## config.mk

```make
export PLATFORM = ihp-sg13g2
export DESIGN_NAME = regfile_wr_arb
export DESIGN_NICKNAME = d
export VERILOG_FILES = /design/src/rtl/regfile_wr_arb_pkg.sv /design/src/rtl/regsel_decode.sv /design/src/rtl/regfile_wr_arb.sv
export SDC_FILE = /design/constraint.sdc
export NUM_CORES = 1
export LEC_CHECK = 0
export ABC_AREA = 1
export BUFFER_PORTS_ARGS = -buffer_cell sg13g2_buf_1
export CORE_MARGIN = 24
export CORE_UTILIZATION = 40
export CTS_BUF_LIST = sg13g2_buf_2
export CTS_CLUSTER_SIZE = 4
export DETAILED_ROUTE_END_ITERATION = 7
export PLACE_DENSITY = 0.74
export SKIP_CTS_REPAIR_TIMING = 1
export SLEW_MARGIN = 10
export SYNTH_ARGS = -nofsm -noshare
export SYNTH_HDL_FRONTEND = slang
export SYNTH_SLANG_ARGS = --single-unit
```

## constraint.sdc

```tcl
create_clock -name clk -period 3 [get_ports clk]
set_input_delay 0.6 -clock clk [delete_from_list [all_inputs] [get_ports clk]]
set_output_delay 0.6 -clock clk [all_outputs]
set_load 0.01 [all_outputs]
```

## src/rtl/regfile_wr_arb_pkg.sv

```systemverilog
// rtl/regfile_wr_arb_pkg.sv - shared constants and requester ids for the register-file write arbiter
package regfile_wr_arb_pkg;

  localparam int REG_ADDR_W = 5;
  localparam logic [REG_ADDR_W-1:0] ZERO_REG = '0;

  typedef enum logic {
    REQ_ALU  = 1'b0,
    REQ_LOAD = 1'b1
  } req_id_t;

endpackage

```

## src/rtl/regsel_decode.sv

```systemverilog
// rtl/regsel_decode.sv - register address to one-hot write-enable decoder with enable
module regsel_decode
  import regfile_wr_arb_pkg::*;
#(
  parameter int NREG = 32
) (
  input  logic                  en,
  input  logic [REG_ADDR_W-1:0] addr,
  output logic [NREG-1:0]       onehot
);

  always_comb begin
    onehot = '0;
    for (int k = 0; k < NREG; k++) begin
      if (en && (32'(addr) == k)) onehot[k] = 1'b1;
    end
  end

endmodule

```

## src/rtl/regfile_wr_arb.sv

```systemverilog
// rtl/regfile_wr_arb.sv - two-requester register-file write arbiter with registered write beat
// REGARB_ROUNDROBIN_EN: defined selects round-robin ties; undefined gives the load port fixed priority.
module regfile_wr_arb
  import regfile_wr_arb_pkg::*;
#(
  parameter int DATA_W = 32,
  parameter int NREG   = 32
) (
  input  logic                  clk,
  input  logic                  reset,
  input  logic                  req0_valid,
  output logic                  req0_ready,
  input  logic [REG_ADDR_W-1:0] req0_addr,
  input  logic [DATA_W-1:0]     req0_data,
  input  logic                  req1_valid,
  output logic                  req1_ready,
  input  logic [REG_ADDR_W-1:0] req1_addr,
  input  logic [DATA_W-1:0]     req1_data,
  input  logic                  hold,
  output logic [NREG-1:0]       Dselect,
  output logic [DATA_W-1:0]     dbus,
  output logic                  grant_id,
  output logic [15:0]           wr_count
);

  req_id_t               win_id;
  req_id_t               tie_pick;
  logic                  xfer;
  logic [REG_ADDR_W-1:0] win_addr;
  logic [DATA_W-1:0]     win_data;
  logic [NREG-1:0]       dsel_next;
  logic [NREG-1:0]       dsel_q;

`ifdef REGARB_ROUNDROBIN_EN
  req_id_t last_grant;

  assign tie_pick = (last_grant == REQ_LOAD) ? REQ_ALU : REQ_LOAD;

  // Reset to LOAD so the ALU port takes the first tie.
  always_ff @(posedge clk) begin
    if (reset) last_grant <= REQ_LOAD;
    else if (xfer) last_grant <= win_id;
  end
`else
  assign tie_pick = REQ_LOAD;
`endif

  always_comb begin
    win_id = REQ_ALU;
    if (req0_valid && req1_valid) win_id = tie_pick;
    else if (req1_valid) win_id = REQ_LOAD;
  end

  assign req0_ready = !reset && !hold && req0_valid && (win_id == REQ_ALU);
  assign req1_ready = !reset && !hold && req1_valid && (win_id == REQ_LOAD);
  assign xfer       = req0_ready || req1_ready;
  assign win_addr   = (win_id == REQ_LOAD) ? req1_addr : req0_addr;
  assign win_data   = (win_id == REQ_LOAD) ? req1_data : req0_data;

  regsel_decode #(
    .NREG(NREG)
  ) u_regsel_decode (
    .en    (xfer && (win_addr != ZERO_REG)),
    .addr  (win_addr),
    .onehot(dsel_next)
  );

  always_ff @(posedge clk) begin
    if (reset) begin
      dsel_q   <= '0;
      dbus     <= '0;
      grant_id <= 1'b0;
      wr_count <= '0;
    end else begin
      dsel_q <= dsel_next;
      if (xfer) begin
        dbus     <= win_data;
        grant_id <= win_id;
      end
      if ((|Dselect) && (wr_count != 16'hFFFF)) wr_count <= wr_count + 16'd1;
    end
  end

  // A beat registered just before reset is dropped while reset is high.
  assign Dselect = reset ? '0 : dsel_q;

endmodule

```

==> results of run 1 <==
## area by class of cell
class	instances	area, um^2
Clock buffer	17	154
Fill cell	1041	8580
Inverter	32	174
Multi-Input combinational cell	328	2910
Sequential cell	80	3920
Tie cell	81	588
Timing Repair Buffer	200	1450
## cell families (layout without fill, tap and decap cells)
family | Yosys count | in the layout | share of synthesized area, %
DFF | 80 | 80 | 53.9
and+or+nand+nor | 208 | 208 | 24.5
xor gates and xnor gates | 5 | 5 | 0.998
other | 2 | 81 | 0.200
buffers and inverters | 61 | 249 | 5.89
AOI/OAI and AO/OA | 115 | 115 | 14.5
## Yosys cell counts (all sizes together)
master | instances | area share (%)
a21oi | 81 | 10
dfrbpq | 80 | 54
nor2b | 63 | 7.9
nor2 | 55 | 5.5
nand2 | 37 | 3.8
o21ai | 34 | 4.2
inv | 32 | 2.4
buf | 29 | 3.5
nor3 | 18 | 2.5
nand3 | 14 | 1.7
nand2b | 10 | 1.2
xnor2 | 5 | 1.0
nand4 | 3 | 0.45
nor4 | 3 | 0.45
and3 | 2 | 0.35
or4 | 2 | 0.40
and2 | 1 | 0.12
tiehi | 1 | 0.10
tielo | 1 | 0.10
## how the worst min path moves through the flow
stage,start,endpoint
finish,grant_id,grant_id
global route,grant_id,grant_id
CTS,grant_id,grant_id
detailed placement,grant_id,grant_id
global placement,grant_id,grant_id
floorplan,wr_count[3],wr_count[3]
## placed cells by master, fill, tap and decap left out
cell | Yosys | routed
buf_1 | 22 | 200
dfrbpq_1 | 80 | 80
tiehi | 1 | 80
a21oi_1 | 79 | 79
nor2b_1 | 63 | 63
nor2_1 | 54 | 54
nand2_1 | 34 | 34
o21ai_1 | 34 | 34
inv_1 | 32 | 32
buf_2 | 3 | 17
nor3_1 | 15 | 15
nand3_1 | 14 | 14
nand2b_1 | 10 | 10
xnor2_1 | 5 | 5
nand2_2 | 3 | 3
nor3_2 | 3 | 3
nand4_1 | 3 | 3
nor4_1 | 3 | 3
and3_1 | 2 | 2
or4_1 | 2 | 2
a21oi_2 | 2 | 2
and2_1 | 1 | 1
nor2_2 | 1 | 1
tielo | 1 | 1
## power groups by stage
stage,clock network [mW],logic (mW),registers [mW]
global placement,0,0.169,1.51
finish,0.327,0.176,1.48
global route,0.380,0.200,1.48
detailed placement,0,0.175,1.51
floorplan,0,0.0978,1.51
CTS,0.343,0.175,1.48
## through the flow
step / cells / worst slack [ns] / total power, mW / hold slack [ns] / utilization, %
finish: 738 / 0.907 / 1.99 / 0.324 / 51.7
CTS: 738 / 0.927 / 2.00 / 0.330 / 51.7
global route: 738 / 0.724 / 2.06 / 0.351 / 51.7
global placement: 721 / 0.829 / 1.68 / 0.292 / 50.9
floorplan: 550 / 1.19 / 1.61 / 0.301 / -
detailed placement: 721 / 0.720 / 1.68 / 0.310 / 50.9
## flip-flops by register name, summed over array words and instances (netlist names)
| register | cells |
|---|---|
| dbus | 32 |
| dsel_q | 31 |
| wr_count | 16 |
| grant_id | 1 |
## worst register-to-register path: cells and delay by family (launching register included)
| family | cells | stage delay (ns) |
|---|---|---|
| simple gates | 10 | 1.35 |
| buf+inv | 2 | 0.36 |
| flops | 1 | 0.27 |
## layer usage
layer	track usage, %	vias to the layer above	share of wire [%]
Metal5	0	-	0
Metal4	0	0	1.4
Metal3	11.8	50	47
Metal2	17.3	1674	51
Metal1	-	2054	-
==> metrics, run 1 <==
routability cong. 0.586; Tapcells 0; setup TNS 0 ns; DP HPWL 15.0 mm; Mapped Avg Cell Area 15.4 um^2; worst vdd ir 0.00242 V; Worst-Skew Late Latency 0.32 ns; Mapped Area 0.00727 mm^2; period utilization 69.8%; Register-to-Register Path Depth 12; DIE WIDTH 183 um; outcome finished, violations left; Top delay family on crit path simple AND/OR/NAND/NOR gates; Starting DRT DRC Count 142; vias 3778; Clock Path Buffers 2; TritonCTS clock tree done; DR WL Metal3 8.25 mm; number of library cell types mapped by synthesis 26; Via density 5.12; clock power share 16.5%; Max Cap Violations 0; switch share 17.1%; Crit Path Category reg2reg; Slew @ Worst Pin 0.208 ns; Int Pwr 1.65 mW; register share of total power 74.7%; Layout Nets 819; pwr/cell area 216 mW/mm^2; worst setup path endpoint wr_count[3]; Final min period 2.09 ns; ANT cells 0; P_leak 568 nW; Metal4 routed WL 249 um; clk slew on worst S/H paths 0.07 ns; clk root buf buf_2; sequential-to-total area share from yosys stat 53.9%; CTS Buf Count 17; Slew headroom 91.7%; Initial Util 40.9%; share of layout cells above drive strength 1 3.52%; largest net degree at the start of global routing 17; RSZ-0062 raised after global routing no; area grow syn2layout 26.5%; Placed Area 0.00904 mm^2; DRT Pass-1 Iters 4; CP Launch Type flop; Synthesis Warnings 1; failing checks max-fanout violations; maximum clock frequency 478 MHz; max-fanout violation count 1; CP arrival 2.29 ns; Switch Pwr 0.340 mW; antenna viol nets, final 0; WL per Instance 23.6 um; Max H-tree Level 4; Metal2 wire length 8.92 mm; Core Area 0.0178 mm^2; worst-path cell chain nand2_2 -> nor3_2 -> nand4_1 -> nor3_2 -> nand3_1 -> nor3_2 -> nand3_1 -> buf_1 -> buf_1 -> nand3_1 -> nand2_1 -> nor2_1; pins over their slew limit 0; Final Hold Fails 0; CP max stage delay 0.27 ns; I/O Buffers 160; clock sink count 80; Crit. End Element flop; Mapped Cells 471; IO Pins 162; CP Data Required Time 3.20 ns; register-to-register setup slack 0.91 ns; drt total wl 17.4 mm; first-pass GRT wire length 26.8 mm; initial antenna violation count 0; Die Y 183 um; Buf/Inv on CP 2; Yosys reg bits 80; setup violators final 0; Max stage delay cell, worst path dfrbpq_1; worst hold path type reg2reg; vias in the first global route 3986; Max FO, Critical Path 8; CP Depth 12; Worst Skew 0.0137 ns; WHS Path Cells 2; CP Launch Point wr_count[0]; Worst R2R End wr_count[3]; r2r startpoint wr_count[0]; Rows 35; die area 0.0334 mm^2; drt drc 0; post-route cell area 0.00920 mm^2; remaining global-route overflow 0; GRT Util Overall 7.12%; combinational power share 8.9%
Note: power is estimated with default switching activity, not from simulation.
==> run 2, diff against run 1 <==
--- a/config.mk
+++ b/config.mk
@@ -12,7 +12,7 @@
 export CTS_BUF_LIST = sg13g2_buf_2
 export CTS_CLUSTER_SIZE = 4
 export DETAILED_ROUTE_END_ITERATION = 7
-export PLACE_DENSITY = 0.74
+export PLACE_DENSITY = 0.76
 export SKIP_CTS_REPAIR_TIMING = 1
 export SLEW_MARGIN = 10
 export SYNTH_ARGS = -nofsm -noshare
==> constraint.sdc (replaced) <==
create_clock -name clk -period 1.7 [get_ports clk]
set_input_delay 0.34 -clock clk [delete_from_list [all_inputs] [get_ports clk]]
set_output_delay 0.34 -clock clk [all_outputs]
set_load 0.01 [all_outputs]
==> metrics, run 2 (synthesized netlist as in run 1, its figures left out) <==
clock sink count 80 (unchanged); period utilization 94.4% (+25 points); Clock Path Buffers 2 (unchanged); biggest regs dbus x32, dsel_q x31, wr_count x16; combinational power share 9.3% (+0.4 points); max-fanout violation count 1 (unchanged); register-to-register setup slack 0.1 ns (-0.81 ns); maximum clock frequency 623 MHz (+30%); Max FO, Critical Path 7 (-1); Final min period 1.60 ns (-0.488 ns); Die Y 183 um (unchanged); Hold Startpoint req1_data[14]; switch share 17.4% (+0.25 points); Worst R2R End wr_count[1]; Via density 5.11 (-0.18%); Max stage delay cell, worst path dfrbpq_2; worst hold path type in2reg; drt total wl 17.8 mm (+2.3%); ANT cells 0 (unchanged); initial antenna violation count 0 (unchanged); vias in the first global route 4029 (+1.1%); CP arrival 1.82 ns (-0.47 ns); first-pass GRT wire length 26.9 mm (+0.46%); GRT Util Overall 7.19% (+0.073 points); CTS Buf Count 17 (unchanged); area grow syn2layout 30.4%; Multi-input gate area 0.00292 mm^2 (+0.12%); I/O Buffers 160 (unchanged); setup violators final 0 (unchanged); IO Pins 162 (unchanged); CP Data Required Time 1.92 ns (-1.28 ns); Largest register FFs 32 (unchanged); Rows 35 (unchanged); WL per Instance 23.4 um (-0.92%); Crit Path Category reg2reg; clock power share 16.7% (+0.2 points); Max Cap Violations 0 (unchanged); Crit. End Element flop; die area 0.0334 mm^2 (unchanged); Hold EP dbus[14]; Initial Util 40.9% (unchanged); Seq. cell area 0.00392 mm^2 (+0.14%); Pwr Total 3.53 mW (+78%); clk root buf buf_2; r2r startpoint wr_count[0]; Final Hold Fails 0 (unchanged); Layout Nets 843 (+2.9%); Int Pwr 2.92 mW (+77%); Switch Pwr 0.614 mW (+80%); DRT Pass-1 Iters 4 (unchanged); CP max stage delay 0.21 ns (-0.06 ns); drt drc 0 (unchanged); commonest non-fill, non-tap cell in the layout buf_1; antenna viol nets, final 0 (unchanged); pwr/cell area 372 mW/mm^2 (+72%); Metal2 Use GR 17.2% (-0.094 points); pins over their slew limit 0 (unchanged); Max H-tree Level 4 (unchanged); worst vdd ir 0.00513 V (+110%); RSZ-0062 raised after global routing yes; routability cong. 0.593 (+1.2%); Slew @ Worst Pin 0.184 ns (-0.0242 ns); Worst-Skew Late Latency 0.33 ns (about the same); Metal4 track demand over resource 0% (unchanged); Core Area 0.0178 mm^2 (unchanged); DIE WIDTH 183 um (unchanged); largest net degree at the start of global routing 17 (unchanged); register share of total power 74.0% (-0.7 points); Layout Utilization 53.4% (+1.6 points); WHS Path Cells 3 (+1); global route hottest layer Metal2; DP HPWL 15.1 mm (+0.84%); vias 3894 (+3.1%); failing checks max-fanout violations; Register-to-Register Path Depth 12 (unchanged); share of layout cells above drive strength 1 6.17% (+2.6 points); outcome finished, violations left; clk slew on worst S/H paths 0.07 ns (about the same); post-placement setup slack 0.00303 ns (-0.717 ns); Setup WS post-layout 0.0953 ns (-0.812 ns); Worst Skew 0.0118 ns (-0.00189 ns); remaining global-route overflow 0 (unchanged); P_leak 548 nW (-3.4%); CP Launch Type flop; Slew headroom 92.7% (+0.97 points); fill count 1050 (+0.86%); TritonCTS clock tree done; commonest non-fill, non-tap cells in the layout 207 x buf_1, 80 x tiehi, 79 x a21oi_1; Largest Register dbus; Tapcells 0 (unchanged); Starting DRT DRC Count 155 (+9.2%); Metal3 GRT Util 12.1% (+0.33 points); worst-path cell chain nand2_2 -> nor3_2 -> nand4_1 -> nor3_2 -> nand3_1 -> nor3_2 -> nand3_1 -> buf_4 -> buf_2 -> nand3_1 -> nand2_2 -> nor2_2; worst hold slack 0.226 ns (-0.0984 ns)
==> run 2: cell count changes in the layout (fill, tap and decap cells not counted), sizes merged <==
cell  previous run  this run
buf            217       241
==> run 2: power by group through the flow <==
stage / logic (mW) / registers [mW] / clock network [mW]
floorplan: 0.173 / 2.67 / 0
global placement: 0.313 / 2.66 / 0
detailed placement: 0.321 / 2.66 / 0
CTS: 0.323 / 2.61 / 0.615
global route: 0.370 / 2.61 / 0.683
finish: 0.327 / 2.62 / 0.590
==> run 2: how the worst max path moves through the flow <==
stage	from	endpoint	slack, ns	cells past startpoint
2_1_floorplan	reset	wr_count[0]	0.17	12
3_3_place_gp	reset	dbus[15]	0.08	11
3_5_place_dp	reset	dbus[15]	0.003	11
4_1_cts	wr_count[1]	wr_count[1]	0.06	12
5_1_grt	wr_count[0]	wr_count[6]	-0.04	12
6_report	wr_count[0]	wr_count[1]	0.1	12
==> run 2: metal layers <==
| metal | wire length [um] | share of wire, % | vias up |
|---|---|---|---|
| Metal3 | 8440 | 47 | 68 |
| Metal2 | 9120 | 51 | 1717 |
| Metal4 | 256 | 1.4 | 2 |
| Metal5 | 8 | 0.045 | - |
| Metal1 | - | - | 2107 |
==> run 2: cell type report <==
cell class	instances	area share (%)
sequential	80	41.4
clock buffer	17	1.63
inverter	32	1.84
tie	81	6.20
multi-input combinational	328	30.7
timing repair buffer	224	18.2
==> run 2: worst max-delay path: cells and delay by family, from the launching register on <==
kind,cells,cell delay [ns]
flip-flops,1,0.21
AND/OR/NAND/NOR,10,1.07
buffers and inverters,2,0.21
==> run 2: stage by stage <==
stage / instances / TNS [ns] / area, um^2
6_report: 762 / 0 / 9490
5_1_grt: 762 / -0.150 / 9490
4_1_cts: 753 / 0 / 9400
3_5_place_dp: 736 / 0 / 9250
3_3_place_gp: 736 / 0 / 9250
2_1_floorplan: 550 / 0 / 7850
==> run 3, diff against run 2 <==
--- a/config.mk
+++ b/config.mk
@@ -12,6 +12,7 @@
 export CTS_BUF_LIST = sg13g2_buf_2
 export CTS_CLUSTER_SIZE = 4
 export DETAILED_ROUTE_END_ITERATION = 7
+export MAX_ROUTING_LAYER = Metal4
 export PLACE_DENSITY = 0.76
 export SKIP_CTS_REPAIR_TIMING = 1
 export SLEW_MARGIN = 10
==> metrics, run 3 (synthesized netlist as in run 1, its figures left out) <==
outcome finished, violations left; failing checks max-fanout violations; WHS Path Cells 3 (unchanged); worst hold path type in2reg; pins over their slew limit 0 (unchanged); largest net degree at the start of global routing 17 (unchanged); Register-to-Register Path Depth 12 (unchanged); first-pass GRT wire length 27.0 mm (+0.35%); switch share 17.5% (+0.099 points); WL per Instance 23.4 um (+0.24%); setup violators final 0 (unchanged); antenna viol nets, final 0 (unchanged); Layout Utilization 53.4% (unchanged); Max H-tree Level 4 (unchanged); IO Pins 162 (unchanged); Largest register FFs 32 (unchanged); Clock Path Buffers 2 (unchanged); register share of total power 73.9% (about the same); remaining global-route overflow 0 (unchanged); initial antenna violation count 0 (unchanged); commonest non-fill, non-tap cell in the layout buf_1; pwr/cell area 373 mW/mm^2 (+0.11%); Final Hold Fails 0 (unchanged); Pwr Total 3.54 mW (+0.11%); Final min period 1.61 ns (+0.00998 ns); combinational power share 9.3% (about the same); Slew headroom 92.7% (about the same); Max stage delay cell, worst path dfrbpq_2; clock power share 16.8% (about the same); Non-Filler Instances 762 (unchanged); share of layout cells above drive strength 1 6.17% (unchanged); drt total wl 17.9 mm (+0.24%); max-fanout violation count 1 (unchanged); CP Launch Type flop; vias in the first global route 4049 (+0.50%); clk slew on worst S/H paths 0.07 ns (about the same); I/O Buffers 160 (unchanged); clk root buf buf_2; DIE WIDTH 183 um (unchanged); Worst-Skew Late Latency 0.33 ns (about the same); commonest non-fill, non-tap cells in the layout 207 x buf_1, 80 x tiehi, 79 x a21oi_1; Starting DRT DRC Count 143 (-7.7%); ANT cells 0 (unchanged); Placed Area 0.00925 mm^2 (unchanged); Switch Pwr 0.618 mW (+0.68%); placed cells 736 (unchanged); Int Pwr 2.92 mW (about the same); Layout Nets 843 (unchanged); Worst Skew 0.0136 ns (+0.00179 ns); vias 3895 (+0.026%); Slew @ Worst Pin 0.182 ns (-0.00159 ns); setup TNS 0 ns (unchanged); DP HPWL 15.1 mm (unchanged); CTS Buf Count 17 (unchanged); CP arrival 1.83 ns (about the same); Die Y 183 um (unchanged); drt drc 0 (unchanged); period utilization 95.0% (+0.59 points); GRT Util Overall 9.97% (+2.8 points); TritonCTS clock tree done; Core Area 0.0178 mm^2 (unchanged); biggest regs dbus x32, dsel_q x31, wr_count x16; routability cong. 0.744 (+26%); maximum clock frequency 619 MHz (-0.62%); RSZ-0062 raised after global routing yes; Max FO, Critical Path 7 (unchanged); worst-path cell chain nand2_2 -> nor3_2 -> nand4_1 -> nor3_2 -> nand3_1 -> nor3_2 -> nand3_1 -> buf_4 -> buf_2 -> nand3_1 -> nand2_2 -> nor2_2; Via density 5.11 (about the same); Crit Path Category reg2reg; Initial Util 40.9% (unchanged); DRT Pass-1 Iters 4 (unchanged); die area 0.0334 mm^2 (unchanged); area grow syn2layout 30.4% (unchanged); Rows 35 (unchanged); Crit. End Element flop; post-route cell area 0.00949 mm^2 (unchanged); CP Data Required Time 1.91 ns (about the same); P_leak 548 nW (unchanged); Tapcells 0 (unchanged); Largest Register dbus; Max Cap Violations 0 (unchanged); CP max stage delay 0.21 ns (about the same); worst vdd ir 0.00512 V (-0.30%); clock sink count 80 (unchanged)
## run 3: worst paths after layout
check | slack [ns] | endpoint | start
setup reg to reg | 0.09 | wr_count[1] | wr_count[0]
hold reg to reg | 0.33 | wr_count[13] | wr_count[13]
setup / recovery | 0.09 | wr_count[1] | wr_count[0]
hold / removal | 0.23 | dbus[14] | req1_data[14]
## run 3: worst max-delay path: cells and delay by family (launching register included)
kind | cells | cell delay (ns)
DFF | 1 | 0.21
and+or+nand+nor | 10 | 1.08
buffers and inverters | 2 | 0.21
## run 3: stage by stage
stage          hold slack, ns  setup slack (ns)
2_1_floorplan           0.301             0.170
3_3_place_gp            0.304            0.0830
3_5_place_dp            0.310           0.00303
4_1_cts                 0.201            0.0595
5_1_grt                 0.178           -0.0359
6_report                0.229            0.0853
## run 3: cell type report
cell class | instances | area [um^2]
tie cells | 81 | 588
repair buffers | 224 | 1730
clock buffers | 17 | 154
multi-input cells | 328 | 2920
inverters | 32 | 174
fillers | 1050 | 8290
flip-flops and latches | 80 | 3920
## run 3: per-layer routing
metal / GRT usage [%] / wire length, um
Metal3: 12.1 / 8470
Metal5: - / 0
Metal4: 0.134 / 313
Metal2: 17.0 / 9080
## run 3: power groups by stage
| stage | Clock (mW) | Combinational, mW | Sequential, mW |
|---|---|---|---|
| finish | 0.594 | 0.328 | 2.62 |
| global placement | 0 | 0.313 | 2.66 |
| floorplan | 0 | 0.173 | 2.67 |
| CTS | 0.615 | 0.323 | 2.61 |
| global route | 0.686 | 0.369 | 2.61 |
| detailed placement | 0 | 0.321 | 2.66 |
